### src/rtl/awgn_pkg.sv
// rtl/awgn_pkg.sv - shared sample width, QPSK bit-pair type and demapper FSM states
package awgn_pkg;

    localparam int SAMPLE_W = 8;

    typedef logic [1:0] qpsk_bits_t;

    typedef enum logic [1:0] {
        ST_IDLE = 2'd0,
        ST_RUN  = 2'd1,
        ST_DONE = 2'd2
    } state_t;

    // Number of set bits in a QPSK bit pair (0..2)
    function automatic logic [1:0] popcount2(input logic [1:0] v);
        return {1'b0, v[1]} + {1'b0, v[0]};
    endfunction

endpackage

### src/rtl/ref_bit_fifo.sv
// rtl/ref_bit_fifo.sv - single-clock 2-bit reference FIFO with flush, full/empty flags
module ref_bit_fifo #(
    parameter int DEPTH = 16
) (
    input  logic       clk,
    input  logic       reset_n,
    input  logic       flush,
    input  logic       push,
    input  logic [1:0] push_data,
    input  logic       pop,
    output logic [1:0] pop_data,
    output logic       full,
    output logic       empty
);
    import awgn_pkg::*;

    localparam int AW = $clog2(DEPTH);

    qpsk_bits_t     mem [DEPTH];
    logic [AW-1:0]  wr_ptr;
    logic [AW-1:0]  rd_ptr;
    logic [AW:0]    count;
    logic           do_push;
    logic           do_pop;

    assign empty    = (count == '0);
    assign full     = (count == (AW+1)'(DEPTH));
    assign pop_data = mem[rd_ptr];

    // A full FIFO still accepts a push when an entry leaves in the same cycle
    assign do_pop  = pop & ~empty;
    assign do_push = push & (~full | do_pop);

    // Pointer and occupancy bookkeeping; flush discards everything including a same-cycle push
    always_ff @(posedge clk or negedge reset_n) begin
        if (!reset_n) begin
            wr_ptr <= '0;
            rd_ptr <= '0;
            count  <= '0;
        end else if (flush) begin
            wr_ptr <= '0;
            rd_ptr <= '0;
            count  <= '0;
        end else begin
            if (do_push) wr_ptr <= wr_ptr + AW'(1);
            if (do_pop)  rd_ptr <= rd_ptr + AW'(1);
            case ({do_push, do_pop})
                2'b10:   count <= count + (AW+1)'(1);
                2'b01:   count <= count - (AW+1)'(1);
                default: count <= count;
            endcase
        end
    end

    // Storage array; contents need no reset since occupancy gates every read
    always_ff @(posedge clk) begin
        if (do_push && !flush) mem[wr_ptr] <= push_data;
    end

endmodule

### src/rtl/qpsk_demap_ber.sv
// rtl/qpsk_demap_ber.sv - Gray-QPSK hard demapper with windowed bit-error counter (option: QPSK_ERASURE_EN)
module qpsk_demap_ber #(
    parameter int SAMPLE_W    = awgn_pkg::SAMPLE_W,
    parameter int FIFO_DEPTH  = 16,
    parameter int WINDOW_SYMS = 320000,
    parameter int CNT_W       = 32
`ifdef QPSK_ERASURE_EN
    ,
    parameter int ERASE_THRESH = 4
`endif
) (
    input  logic                clk,
    input  logic                reset_n,
    input  logic                start,
    input  logic [1:0]          tx_bits,
    input  logic                tx_valid,
    input  logic [SAMPLE_W-1:0] Y_in_real,
    input  logic [SAMPLE_W-1:0] Y_in_imag,
    input  logic                y_valid,
    output logic [1:0]          rx_bits,
    output logic                rx_valid,
    output logic [CNT_W-1:0]    err_count,
    output logic [CNT_W-1:0]    sym_count,
    output logic                busy,
    output logic                done,
    output logic                fifo_overflow,
    output logic                fifo_underflow
`ifdef QPSK_ERASURE_EN
    ,
    output logic [CNT_W-1:0]    erase_count
`endif
);
    import awgn_pkg::*;

    localparam logic [CNT_W-1:0] CNT_MAX  = {CNT_W{1'b1}};
    localparam logic [CNT_W-1:0] WIN_LAST = CNT_W'(WINDOW_SYMS);

    state_t           state;
    qpsk_bits_t       head;
    qpsk_bits_t       decision;
    logic             fifo_full;
    logic             fifo_empty;
    logic             pop;
    logic             erased;
    logic             symbol_ok;
    logic             count_en;
    logic [1:0]       errors;
    logic [CNT_W:0]   err_sum;
    logic [CNT_W:0]   sym_sum;
    logic [CNT_W-1:0] err_next;
    logic [CNT_W-1:0] sym_next;

    // Sign-bit slicer: negative -> 1, zero and positive -> 0
    assign decision = {Y_in_real[SAMPLE_W-1], Y_in_imag[SAMPLE_W-1]};
    assign pop      = y_valid & ~fifo_empty;
    assign errors   = popcount2(decision ^ head);

`ifdef QPSK_ERASURE_EN
    assign erased = (int'($signed(Y_in_real)) > -ERASE_THRESH && int'($signed(Y_in_real)) < ERASE_THRESH) ||
                    (int'($signed(Y_in_imag)) > -ERASE_THRESH && int'($signed(Y_in_imag)) < ERASE_THRESH);
`else
    assign erased = 1'b0;
`endif

    // A symbol is judged only in RUN against a real reference; a coincident start discards it
    assign symbol_ok = (state == ST_RUN) & y_valid & ~fifo_empty & ~start;
    assign count_en  = symbol_ok & ~erased;

    assign err_sum  = {1'b0, err_count} + {{(CNT_W-1){1'b0}}, errors};
    assign sym_sum  = {1'b0, sym_count} + (CNT_W+1)'(1);
    assign err_next = err_sum[CNT_W] ? CNT_MAX : err_sum[CNT_W-1:0];
    assign sym_next = sym_sum[CNT_W] ? CNT_MAX : sym_sum[CNT_W-1:0];

    ref_bit_fifo #(
        .DEPTH (FIFO_DEPTH)
    ) u_ref_fifo (
        .clk       (clk),
        .reset_n   (reset_n),
        .flush     (start),
        .push      (tx_valid),
        .push_data (tx_bits),
        .pop       (pop),
        .pop_data  (head),
        .full      (fifo_full),
        .empty     (fifo_empty)
    );

    // Decision output register: one-cycle latency, produced in every state
    always_ff @(posedge clk or negedge reset_n) begin
        if (!reset_n) begin
            rx_bits  <= 2'b00;
            rx_valid <= 1'b0;
        end else begin
            rx_valid <= y_valid;
            if (y_valid) rx_bits <= decision;
        end
    end

    // Window FSM with counters and sticky FIFO flags; start restarts from any state
    always_ff @(posedge clk or negedge reset_n) begin
        if (!reset_n) begin
            state          <= ST_IDLE;
            busy           <= 1'b0;
            done           <= 1'b0;
            err_count      <= '0;
            sym_count      <= '0;
            fifo_overflow  <= 1'b0;
            fifo_underflow <= 1'b0;
        end else if (start) begin
            state          <= ST_RUN;
            busy           <= 1'b1;
            done           <= 1'b0;
            err_count      <= '0;
            sym_count      <= '0;
            fifo_overflow  <= 1'b0;
            fifo_underflow <= 1'b0;
        end else begin
            if (tx_valid && fifo_full && !pop) fifo_overflow <= 1'b1;
            if (y_valid && fifo_empty)         fifo_underflow <= 1'b1;
            case (state)
                ST_IDLE: begin
                    busy <= 1'b0;
                    done <= 1'b0;
                end
                ST_RUN: begin
                    if (count_en) begin
                        err_count <= err_next;
                        sym_count <= sym_next;
                        if (sym_next == WIN_LAST) begin
                            state <= ST_DONE;
                            busy  <= 1'b0;
                            done  <= 1'b1;
                        end
                    end
                end
                ST_DONE: begin
                    state <= ST_IDLE;
                    done  <= 1'b0;
                end
                default: begin
                    state <= ST_IDLE;
                    busy  <= 1'b0;
                    done  <= 1'b0;
                end
            endcase
        end
    end

`ifdef QPSK_ERASURE_EN
    // Erasure tally: symbols too close to a decision boundary are counted here instead
    always_ff @(posedge clk or negedge reset_n) begin
        if (!reset_n) begin
            erase_count <= '0;
        end else if (start) begin
            erase_count <= '0;
        end else if (symbol_ok && erased && erase_count != CNT_MAX) begin
            erase_count <= erase_count + CNT_W'(1);
        end
    end
`endif

endmodule
### config.mk
export PLATFORM = ihp-sg13g2
export DESIGN_NAME = qpsk_demap_ber
export DESIGN_NICKNAME = d
export VERILOG_FILES = /design/src/rtl/awgn_pkg.sv /design/src/rtl/ref_bit_fifo.sv /design/src/rtl/qpsk_demap_ber.sv
export SDC_FILE = /design/constraint.sdc
export NUM_CORES = 1
export LEC_CHECK = 0
export BUFFER_PORTS_ARGS = -buffer_cell sg13g2_buf_1
export CAP_MARGIN = 20
export CORE_MARGIN = 20
export CORE_UTILIZATION = 58
export DETAILED_ROUTE_END_ITERATION = 8
export HOLD_SLACK_MARGIN = 0.02
export PLACE_DENSITY = 0.82
export SLEW_MARGIN = 20
export SYNTH_ARGS = -nofsm -noshare
export SYNTH_HDL_FRONTEND = slang
export SYNTH_SLANG_ARGS = --single-unit
### constraint.sdc
create_clock -name clk -period 1.9 [get_ports clk]
set_input_delay 0.095 -clock clk [delete_from_list [all_inputs] [get_ports clk]]
set_output_delay 0.095 -clock clk [all_outputs]
set_load 0.05 [all_outputs]
Word-level counts from Yosys, hierarchy flattened
Memories as Yosys holds them, arrays and structs flattened.
Index checks and enable logic that the tools add are counted.

word-level totals
  register bits = 86
  bits in latches = 0
  RAM bits = 32
  memory bits (read-only) = 0
  input bits = 23
  output and inout port bits = 71
  word-level logic and storage cells = 92
  memories = 1

cells by class
  add/subtract/negate cells = 7
  multiply operators = 0
  divide/modulo/power cells = 0
  magnitude comparators = 0
  equality and inequality tests = 10
  shifts and indexed selects = 0
  muxes and demuxes = 32
  bitwise logic cells = 11
  reductions and logical operators = 19

memory list
  memory          depth  bits a word  rd ports  clocked after Yosys merged registers in  wr ports  RTL line            RTL
  u_ref_fifo.mem  16     2            1         0                                        1         ref_bit_fifo.sv:19  qpsk_bits_t mem [DEPTH];

operators by type and width
  operator                                                                  count
  32-bit two-way mux                                                        8
  32-bit by 1-bit adder with 33-bit output (second input constant)          1
  32-bit by 2-bit adder with 33-bit output                                  1
  32-bit by 19-bit == test with 1-bit output (second input constant)        1
  4-bit two-way mux                                                         4
  1-bit two-way mux                                                         13
  2-bit nonzero test                                                        6
  5-bit case mux with 2 select lines                                        1
  4-bit by 1-bit adder with 4-bit output (second input constant)            2
  1-bit AND                                                                 6
  2-bit two-way mux                                                         3
  3-bit AND reduction                                                       2
  5-bit by 1-bit adder with 5-bit output (second input constant)            1
  5-bit == test (second input constant)                                     1
  5-bit logical NOT                                                         1
  5-bit two-way mux                                                         1
  5-bit by 1-bit subtractor with 5-bit output (second input constant)       1
  2-bit by 1-bit == test with 1-bit output (second input constant)          2
  2-bit == test (second input constant)                                     2
  1-bit logical AND                                                         4
  2-bit inequality test (second input constant)                             2
  2-bit case mux with 2 select lines                                        1
  2-bit AND reduction                                                       2
  3-bit by 2-bit inequality test with 1-bit output (second input constant)  1
  9 further kinds                                                           12

Depth between registers and ports, before layout
Gate-level depths: netlist (run 1).

  depth after elaboration = 9
  depth in mapped cells = 11
  gate-level depth less buffers = 7

Modules after synthesis
From an unflattened synthesis (run 1), not the netlist that was laid out.

unflattened totals
  cell total of the unflattened synthesis = 705
  area total of the unflattened synthesis = 11962.2 um2

modules (own cells, without submodules)
  module          times used  cells an instance  area each (um2)  sequential area each (um2)
  qpsk_demap_ber  1           500                7631.3           3576.2
  ref_bit_fifo    1           205                4330.9           2204.5

Worst setup path after synthesis (run 1)
Ideal clock, no wire load.

  path kind = register to register
  start point = reg sym_count[0]
  end point = reg sym_count[28]
  setup time = 117 ps
  arrival = 1696 ps
  data required time = 1783 ps
  slack = 87 ps
  cell stages (with the launch flop) = 12
  buffers on the path = 4
  clock period less this slack = 1813 ps
  cells stage by stage = dfrbpq_1 -> buf_8 -> and4_1 -> buf_2 -> nand3_1 -> buf_4 -> nor4_2 -> and3_1 -> buf_4 -> and3_1 -> mux2_1 -> and2_1

on the way
  cells in the longest elaborated chain, start to end = 5

ends and longest elaborated chain
  element                                   RTL line               RTL
  start, declared                           qpsk_demap_ber.sv:23   output logic [CNT_W-1:0] sym_count,
  start signal, assigned                    qpsk_demap_ber.sv:128  sym_count <= sym_next;
  32-bit by 1-bit adder with 33-bit output  qpsk_demap_ber.sv:70   assign sym_sum = {1'b0, sym_count} + (CNT_W+1)'(1);
  32-bit two-way mux                        qpsk_demap_ber.sv:72   assign sym_next = sym_sum[CNT_W] ? CNT_MAX : sym_sum[CNT_W-1:0];
  32-bit two-way mux                        qpsk_demap_ber.sv:126  if (count_en) begin
  32-bit two-way mux                        qpsk_demap_ber.sv:120  case (state)
  32-bit two-way mux                        qpsk_demap_ber.sv:109  end else if (start) begin

No other way between the ends. The select of a mux whose other input is x is not followed.
A chain may end at the register's enable or synchronous reset.

Worst setup path in the final report (run 1)
  start point = reg u_ref_fifo.rd_ptr[2]
  end point = reg err_count[4]

on the way
  cells in the longest elaborated chain, start to end = 8

ends and longest elaborated chain
  element                                   RTL line               RTL
  start, declared                           ref_bit_fifo.sv:21     logic [AW-1:0] rd_ptr;
  start signal, assigned                    ref_bit_fifo.sv:46     if (do_pop) rd_ptr <= rd_ptr + AW'(1);
  memory 16 x 2 bit                         --
  2-bit bitwise XOR                         qpsk_demap_ber.sv:56   assign errors = popcount2(decision ^ head);
  1-bit by 1-bit adder with 2-bit output    awgn_pkg.sv:16         return {1'b0, v[1]} + {1'b0, v[0]};
  32-bit by 2-bit adder with 33-bit output  qpsk_demap_ber.sv:69   assign err_sum = {1'b0, err_count} + {{(CNT_W-1){1'b0}}, errors};
  32-bit two-way mux                        qpsk_demap_ber.sv:71   assign err_next = err_sum[CNT_W] ? CNT_MAX : err_sum[CNT_W-1:0];
  32-bit two-way mux                        qpsk_demap_ber.sv:126
  32-bit two-way mux                        qpsk_demap_ber.sv:120
  32-bit two-way mux                        qpsk_demap_ber.sv:109
  end signal, assigned                      qpsk_demap_ber.sv:127  err_count <= err_next;
  end, declared                             qpsk_demap_ber.sv:22   output logic [CNT_W-1:0] err_count,

No other way between the ends. The select of a mux whose other input is x is not followed.

==> results.json, run 1 <==
{
  "cp_slowest_cell": "a21o_1",
  "stdcell_count": 886,
  "post-route-drc-count": 0,
  "die_w_microns": 183,
  "yosysUniqueCellTypes": 38,
  "rsz0062_at_grt": "true",
  "max_freq_ghz": 0.545,
  "fillCellCount": 847,
  "metal3_length_microns": 10000,
  "hold_path_depth": 3,
  "ys_dominant_reg_cell": "dfrbpq_1",
  "die_area_sq_um": 33600,
  "max_stage_delay_ps": 260,
  "grt-ovfl-total": 0,
  "grtUsageTotal": 0.0978,
  "cp_common_cell": "mux4_1",
  "finalCritPeriodShare": 0.965,
  "vias": 5901,
  "ys_warn_count": 1,
  "first_global_vias": 5836,
  "synth.top_cell.area_share": 0.485,
  "io_pins": 94,
  "yosysSeqAreaShare": 0.485,
  "antenna_found_initial": 0,
  "area_growth_pct": 21.8,
  "dpl.hpwl_microns": 18100,
  "finalHoldViolCount": 0,
  "clkTransAtPathRegs_ps": 20,
  "violations": "fanout limit",
  "drt_iter0_markers": 425,
  "hold_path.class": "input pin to flop",
  "worstMarginPinSlew_ps": 325,
  "clock-skew-final_ps": 3.19,
  "synth_area_leaders": "dfrbpq_1 (49%), mux2_1 (7.5%), a21oi_1 (3.4%)",
  "crit_chain": "buf_8 > mux4_1 > mux4_1 > xor2_1 > buf_1 > nand3_1 > a21o_1 > nor4_1 > nor3_1",
  "wl_per_cell_microns": 27.6,
  "dp.cells": 807,
  "antenna_left": 0,
  "metal2Wirelength_microns": 13100,
  "multi_input_area_sq_um": 5390,
  "drv_fanout": 1,
  "outcome": "finished, violations left",
  "htreeDepth": 5,
  "root_buffer": "buf_8",
  "wirelength_microns": 24400,
  "required_ps": 2140,
  "p_leak_uw": 0.447,
  "drt-vias-per-instance": 6.66,
  "grt_max_degree": 17,
  "nets": 901,
  "design_area_sq_um": 14500,
  "io_buffers": 79,
  "numCtsBuffers": 49,
  "synth_top_area_cell": "dfrbpq_1",
  "wl_metal4_microns": 1230,
  "crit_arrival_ps": 2070,
  "rows": 37,
  "cts_tree": "built",
  "cp-start-kind": "flop",
  "finalMaxSlewViolations": 0,
  "endpoint_kind": "flop",
  "cts_buffer_depth": 3,
  "synth_area_sq_um": 11900,
  "seq_area_sq_um": 5780,
  "postPlaceCellArea_sq_um": 12700,
  "taps": 0,
  "worstSetupPathType": "flop to flop",
  "drive_gt1_frac": 0.0971,
  "r2r_cells": 9,
  "start_util": 0.596,
  "finalCriticalPeriod_ps": 1830,
  "p_per_area_nw_per_um2": 552,
  "relSlewSlack": 0.870,
  "cp_max_fo": 8,
  "ir_worst_vdd_mv": 12.9,
  "syn_area_per_cell_sq_um": 17.5,
  "cts.sinks": 118,
  "ys_ff_latch": 118,
  "n_antenna_cell": 0,
  "core-area_sq_um": 20000,
  "fp.dieH_microns": 183,
  "grt_pass1_wl_microns": 38800,
  "synthCells": 680,
  "place_congestion": 0.525,
  "maxCapViolCount": 0,
  "clk_latency_ps": 360,
  "final_core_util": 0.725,
  "setup-violations-final": 0,
  "dr.pass1.iters": 4
}
==> kinds of logic (layout without fill, tap and decap cells) <==
| kind of cell | count (synthesis) | count (layout) | share of synthesized area |
|---|---|---|---|
| AOI/OAI and AO/OA | 96 | 96 | 0.0809 |
| and+or+nand+nor | 309 | 309 | 0.251 |
| DFF | 118 | 118 | 0.485 |
| muxes | 58 | 58 | 0.103 |
| xor gates and xnor gates | 12 | 12 | 0.0146 |
| other | 1 | 32 | 0.000609 |
| buffers and inverters | 86 | 261 | 0.0638 |
==> final timing paths <==
check	slack, ps	startpoint	to
min	110	tx_bits[0]	u_ref_fifo.mem[5][0]$_DFFE_PP_
max	70	u_ref_fifo.rd_ptr[2]$_DFFE_PN0P_	err_count[4]$_DFFE_PN0P_
min in group asynchronous	180	reset_n	u_ref_fifo.count[3]$_DFFE_PN0P_
max reg2reg	70	u_ref_fifo.rd_ptr[2]$_DFFE_PN0P_	err_count[4]$_DFFE_PN0P_
min reg2reg	300	fifo_overflow$_DFFE_PN0P_	fifo_overflow$_DFFE_PN0P_
max in group asynchronous	1240	reset_n	sym_count[29]$_DFFE_PN0P_
==> per-stage QoR <==
step	setup WS [ps]	TNS (ps)	hold WS, ps	total power [uW]
5_1_grt	-45.2	-179	107	8230
3_5_place_dp	-40.3	-98.4	293	4470
4_1_cts	4.48	0	83.7	7970
6_report	65.7	0	105	8010
3_3_place_gp	81.0	0	274	4430
2_1_floorplan	87.3	0	127	4280
==> critical path, delay by kind of cell (launching register included) <==
kind	cells	cell delay, ps
buffers and inverters	2	220
xor gates and xnor gates	1	150
and+or+nand+nor	3	460
AOI/OAI and AO/OA	1	260
muxes	2	440
DFF	1	180
==> synthesized netlist by cell type, types with 2 or more instances <==
| cell | n |
|---|---|
| a21oi_1 | 45 |
| mux4_1 | 9 |
| nor2b_1 | 11 |
| nor3_1 | 45 |
| nand3b_1 | 4 |
| o21ai_1 | 31 |
| nor4_1 | 16 |
| and4_2 | 3 |
| a21o_1 | 5 |
| or2_1 | 5 |
| nand3_1 | 35 |
| a221oi_1 | 13 |
| nand2b_1 | 13 |
| nor4_2 | 3 |
| mux2_1 | 49 |
| nand4_1 | 18 |
| buf_8 | 8 |
| dfrbpq_1 | 118 |
| a22oi_1 | 2 |
| and4_1 | 16 |
| nor3_2 | 3 |
| inv_1 | 31 |
| buf_1 | 31 |
| or4_1 | 3 |
| buf_4 | 6 |
| xor2_1 | 8 |
| and3_1 | 18 |
| buf_2 | 10 |
| and2_1 | 28 |
| nand2_1 | 28 |
| nor2_1 | 55 |
| xnor2_1 | 4 |
==> sequential cells by signal, indices dropped and copies added (netlist names) <==
signal	count
u_ref_fifo.wr_ptr	4
rx_valid	1
sym_count	32
fifo_overflow	1
rx_bits	2
err_count	32
fifo_underflow	1
u_ref_fifo.count	5
busy	1
done	1
u_ref_fifo.rd_ptr	4
u_ref_fifo.mem	32
state	2
==> what timing repair did <==
action                                  in CTS  in global routing
cloned                                       0                  0
hold buffers                                 6                  0
pin swaps                                    0                 10
resized for setup                            3                  9
endpoints found under the setup margin       6                 29
setup buffers                                0                 14
hold endpoints to repair                     7                  0
==> power breakdown <==
part | internal (uW) | switching (uW)
registers | 3550 | 80.8
logic | 366 | 519
clock network | 2510 | 991
total | 6420 | 1590
==> cell usage in the layout, fill, tap and decap left out, drive strengths merged, types with 5 or more instances in the layout <==
cell	count
nor4	19
nand2b	14
a21oi	45
nand2	28
and4	19
tiehi	32
inv	41
nor2b	12
nor2	56
dfrbpq	118
a21o	5
a221oi	13
mux4	9
nand4	18
nand3	35
mux2	49
or2	6
dlygate4sd3	6
and3	19
o21ai	31
buf	214
xor2	8
and2	28
nor3	48
==> layer usage <==
metal   up-vias  track usage  share of wire
Metal1     2904            -              -
Metal5        -            0         0.0010
Metal2     2731        0.263           0.54
Metal3      261        0.140           0.41
Metal4        5      0.00336          0.050
==> cell type report <==
class / count / area share
multi-input combinational: 475 / 0.372
timing repair buffer: 171 / 0.0947
clock inverter: 10 / 0.00375
clock buffer: 49 / 0.104
sequential: 118 / 0.399
tie: 32 / 0.0160
inverter: 31 / 0.0116
Power figures use the tool's default switching activity.
==> inputs of run 2 (changes only) <==
--- a/config.mk
+++ b/config.mk
@@ -8,11 +8,12 @@
 export BUFFER_PORTS_ARGS = -buffer_cell sg13g2_buf_1
 export CAP_MARGIN = 20
 export CORE_MARGIN = 20
-export CORE_UTILIZATION = 58
+export CORE_UTILIZATION = 40
 export DETAILED_ROUTE_END_ITERATION = 8
 export HOLD_SLACK_MARGIN = 0.02
-export PLACE_DENSITY = 0.82
+export SKIP_CTS_REPAIR_TIMING = 1
 export SLEW_MARGIN = 20
 export SYNTH_ARGS = -nofsm -noshare
 export SYNTH_HDL_FRONTEND = slang
+export SYNTH_HIERARCHICAL = 1
 export SYNTH_SLANG_ARGS = --single-unit
==> results.json, run 2 <==
{
  "cp_max_fo": 5,
  "combinationalPowerShare": 0.065,
  "synthCells": 705,
  "yosysUniqueCellTypes": 35,
  "nets": 964,
  "antenna_left": 0,
  "io_buffers": 79,
  "rsz0062_at_grt": "true",
  "grt-ovfl-total": 0,
  "finalCriticalPeriod_ps": 1910,
  "clock-skew-final_ps": 8.47,
  "die_w_microns": 213,
  "max_freq_ghz": 0.525,
  "core-area_sq_um": 29300,
  "ir_worst_vdd_mv": 6.66,
  "cts_tree": "built",
  "required_ps": 2150,
  "clkPwrFrac": 0.464,
  "start_util": 0.408,
  "drv_fanout": 1,
  "ys_warn_count": 4,
  "crit_arrival_ps": 2150,
  "synth_top_area_cell": "dfrbpq_1",
  "p_sw_uw": 1310,
  "root_buffer": "buf_8",
  "die_area_sq_um": 45300,
  "setup_tns_ps": -9.77,
  "dr.pass1.iters": 4,
  "htreeDepth": 5,
  "taps": 0,
  "drt-vias-per-instance": 6.40,
  "syn_area_per_cell_sq_um": 17.0,
  "ys_ff_latch": 118,
  "relSlewSlack": 0.840,
  "place_congestion": 0.493,
  "first_global_vias": 5978,
  "vias": 6078,
  "holdWs_ps": 34.1,
  "cts.sinks": 118,
  "cts_buffer_depth": 3,
  "dpl.hpwl_microns": 19300,
  "worstMarginPinSlew_ps": 401,
  "synth_area_sq_um": 12000,
  "numCtsBuffers": 49,
  "grt_max_degree": 17,
  "clkTransAtPathRegs_ps": 20,
  "final_cell_mix": "buf_1 (174), dfrbpq_1 (116), nor2_1 (51)",
  "p_leak_uw": 0.971,
  "mostFrequentLayoutCell": "buf_1",
  "seq_power_share": 0.471,
  "area_growth_pct": 26.7,
  "worstSetupPathType": "flop to flop",
  "outcome": "finished, violations left",
  "synth_most_common_cell": "dfrbpq_1",
  "violations": "fanout limit, setup timing",
  "yosys-top-cells-count": "dfrbpq_1 (118), nor2_1 (56), a21oi_1 (49), o21ai_1 (49), nor3_1 (44)",
  "finalPower_uw": 7530,
  "fillCellCount": 1656,
  "endpoint_kind": "flop",
  "hold_path.class": "input pin to flop",
  "finalCritPeriodShare": 1.00,
  "wirelength_microns": 25900,
  "antenna_found_initial": 0,
  "wl_per_cell_microns": 27.3,
  "top_regs": "err_count x32, sym_count x32, u_ref_fifo/mem x32",
  "maxCapViolCount": 0,
  "grt_pass1_wl_microns": 39500,
  "cp-start-kind": "flop",
  "dp_worst_setup_slack_ps": -95.4,
  "rows": 45,
  "clk_latency_ps": 370,
  "n_antenna_cell": 0,
  "synth.top_cell.area_share": 0.483,
  "internal_power_uw": 6220,
  "finalMaxSlewViolations": 0,
  "worst_slack_ps": -5.13,
  "finalHoldViolCount": 0,
  "post-route-drc-count": 0,
  "swShare": 0.174,
  "yosysSeqAreaShare": 0.483,
  "drive_gt1_frac": 0.114,
  "fp.dieH_microns": 213,
  "synth_area_leaders": "dfrbpq_1 (48%), mux2_1 (6.1%), a21oi_1 (3.7%)",
  "io_pins": 94,
  "setup-violations-final": 2,
  "grtUsageTotal": 0.0748,
  "ys_dominant_reg_cell": "dfrbpq_1",
  "drt_iter0_markers": 356,
  "p_per_area_nw_per_um2": 497
}
run 2: cell count changes after synthesis, sizes merged, moves of 7 or more:
cell,previous run,this run
o21ai,31,49
xor2,8,1
buf,55,47
nand3,35,25
or3,0,11
nor4,19,29
mux2,49,40
or4,3,10
run 2: cells by family after synthesis:
| family | share of synthesized area |
|---|---|
| simple gates | 0.272 |
| other cells | 0.000607 |
| compound gates | 0.0992 |
| flops | 0.483 |
| buf+inv | 0.0494 |
| mux | 0.0862 |
| xor+xnor | 0.00971 |
run 2: metrics by stage:
stage	cells	area (sq um)	utilization
3_3_place_gp	872	13200	0.452
4_1_cts	931	14800	0.505
5_1_grt	949	15200	0.517
6_report	949	15200	0.517
3_5_place_dp	872	13200	0.452
2_1_floorplan	736	12200	-
run 2: power by group through the flow:
stage	combinational, uW	sequential [uW]	clock, uW
after floorplan	288	3590	0
after global placement	460	3570	0
after detailed placement	465	3570	0
after CTS	468	3550	3510
after global routing	540	3560	3660
final	489	3550	3500
run 2: area by class of cell:
| cell class | count | area (sq um) | area share |
|---|---|---|---|
| Timing Repair Buffer | 201 | 1670 | 0.110 |
| Inverter | 34 | 185 | 0.0122 |
| Tie cell | 32 | 232 | 0.0153 |
| Sequential cell | 118 | 5780 | 0.382 |
| Multi-Input combinational cell | 505 | 5730 | 0.378 |
| Clock inverter | 10 | 54.4 | 0.00359 |
| Clock buffer | 49 | 1500 | 0.0993 |
run 2: metal layers:
metal / routed length [microns] / vias to the layer above / GRT usage
Metal5: 0 / - / 0
Metal4: 779 / 0 / 0.000888
Metal3: 11500 / 141 / 0.119
Metal2: 13600 / 2822 / 0.187
Metal1: - / 3115 / -
run 2: final timing paths:
kind | from | end | slack, ps | cells after the start
hold / removal | y_valid | rx_valid$_DFF_PN0_ | 30 | 2
max in group asynchronous | reset_n | err_count[14]$_DFFE_PN0P_ | 1370 | 4
hold reg to reg | fifo_overflow$_DFFE_PN0P_ | fifo_overflow$_DFFE_PN0P_ | 290 | 2
min in group asynchronous | reset_n | sym_count[5]$_DFFE_PN0P_ | 140 | 2
setup reg to reg | u_ref_fifo/rd_ptr[0]$_DFFE_PN0P_ | err_count[27]$_DFFE_PN0P_ | -5 | 13
setup / recovery | u_ref_fifo/rd_ptr[0]$_DFFE_PN0P_ | err_count[27]$_DFFE_PN0P_ | -5 | 13
run 2: worst max-delay path: stages, from the launching register on:
cell and delay, ps:
dfrbpq_2 190, buf_8 90, mux4_1 220, a22oi_1 90, nand3_1 110, xnor2_1 120, o21ai_1 90, buf_2 120
nand4_1 130, buf_4 120, nor4_2 210, buf_1 130, and4_1 130, nor3_1 40
==> inputs of run 3 (changes only) <==
--- a/config.mk
+++ b/config.mk
@@ -8,7 +8,7 @@
 export BUFFER_PORTS_ARGS = -buffer_cell sg13g2_buf_1
 export CAP_MARGIN = 20
 export CORE_MARGIN = 20
-export CORE_UTILIZATION = 40
+export CORE_UTILIZATION = 35
 export DETAILED_ROUTE_END_ITERATION = 8
 export HOLD_SLACK_MARGIN = 0.02
 export SKIP_CTS_REPAIR_TIMING = 1
==> results.json, run 3 (same netlist as run 2, synthesis figures left out) <==
{
  "ir_worst_vdd_mv": 6.66,
  "drv_fanout": 1,
  "area_growth_pct": 26.9,
  "relSlewSlack": 0.874,
  "finalMaxSlewViolations": 0,
  "max_freq_ghz": 0.517,
  "clkPwrFrac": 0.464,
  "root_buffer": "buf_8",
  "design_area_sq_um": 15200,
  "rsz0062_at_grt": "true",
  "maxCapViolCount": 0,
  "grtUsageTotal": 0.0676,
  "finalCritPeriodShare": 1.02,
  "dr.pass1.iters": 4,
  "grt-ovfl-total": 0,
  "required_ps": 2120,
  "vias": 5903,
  "outcome": "finished, violations left",
  "cp_max_fo": 8,
  "drt-vias-per-instance": 6.20,
  "cts_buffer_depth": 3,
  "violations": "fanout limit, setup timing",
  "io_buffers": 79,
  "worst_slack_ps": -32.5,
  "p_per_area_nw_per_um2": 495,
  "antenna_found_initial": 0,
  "combinationalPowerShare": 0.065,
  "clk_latency_ps": 370,
  "clock-skew-final_ps": 12.7,
  "grt_pass1_wl_microns": 40300,
  "setup-violations-final": 7,
  "swShare": 0.173,
  "worstSetupPathType": "flop to flop",
  "numCtsBuffers": 49,
  "fillCellCount": 1992,
  "antenna_left": 0,
  "seq_power_share": 0.472,
  "drive_gt1_frac": 0.112,
  "finalCriticalPeriod_ps": 1930,
  "post-route-drc-count": 0,
  "cts_tree": "built",
  "final_cell_mix": "buf_1 (177), dfrbpq_1 (117), nor2_1 (52)",
  "worstMarginPinSlew_ps": 316,
  "wl_per_cell_microns": 27.3,
  "place_congestion": 0.497,
  "io_pins": 94,
  "drt_iter0_markers": 311,
  "n_antenna_cell": 0,
  "nets": 967,
  "core-area_sq_um": 33400,
  "hold_path.class": "input pin to asynchronous set/reset pin",
  "top_regs": "err_count x32, sym_count x32, u_ref_fifo/mem x32",
  "postPlaceCellArea_sq_um": 13200,
  "fp.dieH_microns": 225,
  "htreeDepth": 5,
  "die_w_microns": 225,
  "die_area_sq_um": 50600,
  "multi_input_area_sq_um": 5730,
  "p_sw_uw": 1300,
  "endpoint_kind": "flop",
  "clkTransAtPathRegs_ps": 20,
  "seq_area_sq_um": 5780,
  "wirelength_microns": 26000,
  "rows": 48,
  "finalHoldViolCount": 0,
  "first_global_vias": 6049,
  "mostFrequentLayoutCell": "buf_1",
  "internal_power_uw": 6220,
  "cp-start-kind": "flop",
  "p_leak_uw": 1.23,
  "grt_max_degree": 17,
  "cts.sinks": 118,
  "final_core_util": 0.454,
  "crit_arrival_ps": 2150,
  "start_util": 0.358,
  "dpl.hpwl_microns": 19800,
  "taps": 0
}
run 3: critical path, stage by stage (launching register included):
cell	delay, ps
dfrbpq_2	190
buf_8	100
buf_1	100
mux4_1	240
nand2_1	50
nand3_1	100
xnor2_1	140
o21ai_1	50
buf_2	110
nand4_1	170
buf_2	140
nor4_2	160
o21ai_1	100
a221oi_1	150
run 3: layer usage:
metal / vias to the layer above / global-route usage / routed length [microns]
Metal1: 3111 / - / -
Metal2: 2676 / 0.164 / 13600
Metal3: 116 / 0.110 / 11600
Metal4: 0 / 0.00276 / 769
Metal5: - / 0 / 0
run 3: final cells by class:
class / count / area share
repair buffers: 204 / 0.111
flip-flops and latches: 118 / 0.381
clock buffers: 49 / 0.0991
clock inverters: 10 / 0.00359
multi-input cells: 505 / 0.378
inverters: 34 / 0.0123
tie cells: 32 / 0.0153
run 3: worst paths after layout:
| kind | startpoint | endpoint | slack (ps) | depth (start not counted) |
|---|---|---|---|---|
| max | u_ref_fifo/rd_ptr[0]$_DFFE_PN0P_ | err_count[20]$_DFFE_PN0P_ | -30 | 13 |
| min in group clk | y_valid | rx_valid$_DFF_PN0_ | 70 | 2 |
| min reg2reg | fifo_overflow$_DFFE_PN0P_ | fifo_overflow$_DFFE_PN0P_ | 290 | 2 |
| max in group asynchronous | reset_n | rx_valid$_DFF_PN0_ | 1290 | 3 |
| max reg2reg | u_ref_fifo/rd_ptr[0]$_DFFE_PN0P_ | err_count[20]$_DFFE_PN0P_ | -30 | 13 |
| min | reset_n | sym_count[8]$_DFFE_PN0P_ | 60 | 1 |
run 3: power groups by stage:
stage	sequential, uW	combinational [uW]	clock, uW
6_report	3550	486	3490
4_1_cts	3550	464	3530
2_1_floorplan	3590	288	0
5_1_grt	3560	535	3670
3_5_place_dp	3570	462	0
3_3_place_gp	3570	456	0
run 3: stage by stage:
stage	instances	power [uW]	setup slack (ps)	setup TNS [ps]	hold slack [ps]
2_1_floorplan	736	3880	12.0	0	127
3_5_place_dp	872	4030	-106	-1330	287
5_1_grt	952	7760	-142	-2250	52.1
3_3_place_gp	872	4030	-54.2	-299	278
6_report	952	7520	-32.5	-86.7	56.1
4_1_cts	931	7540	-123	-1680	-68.6
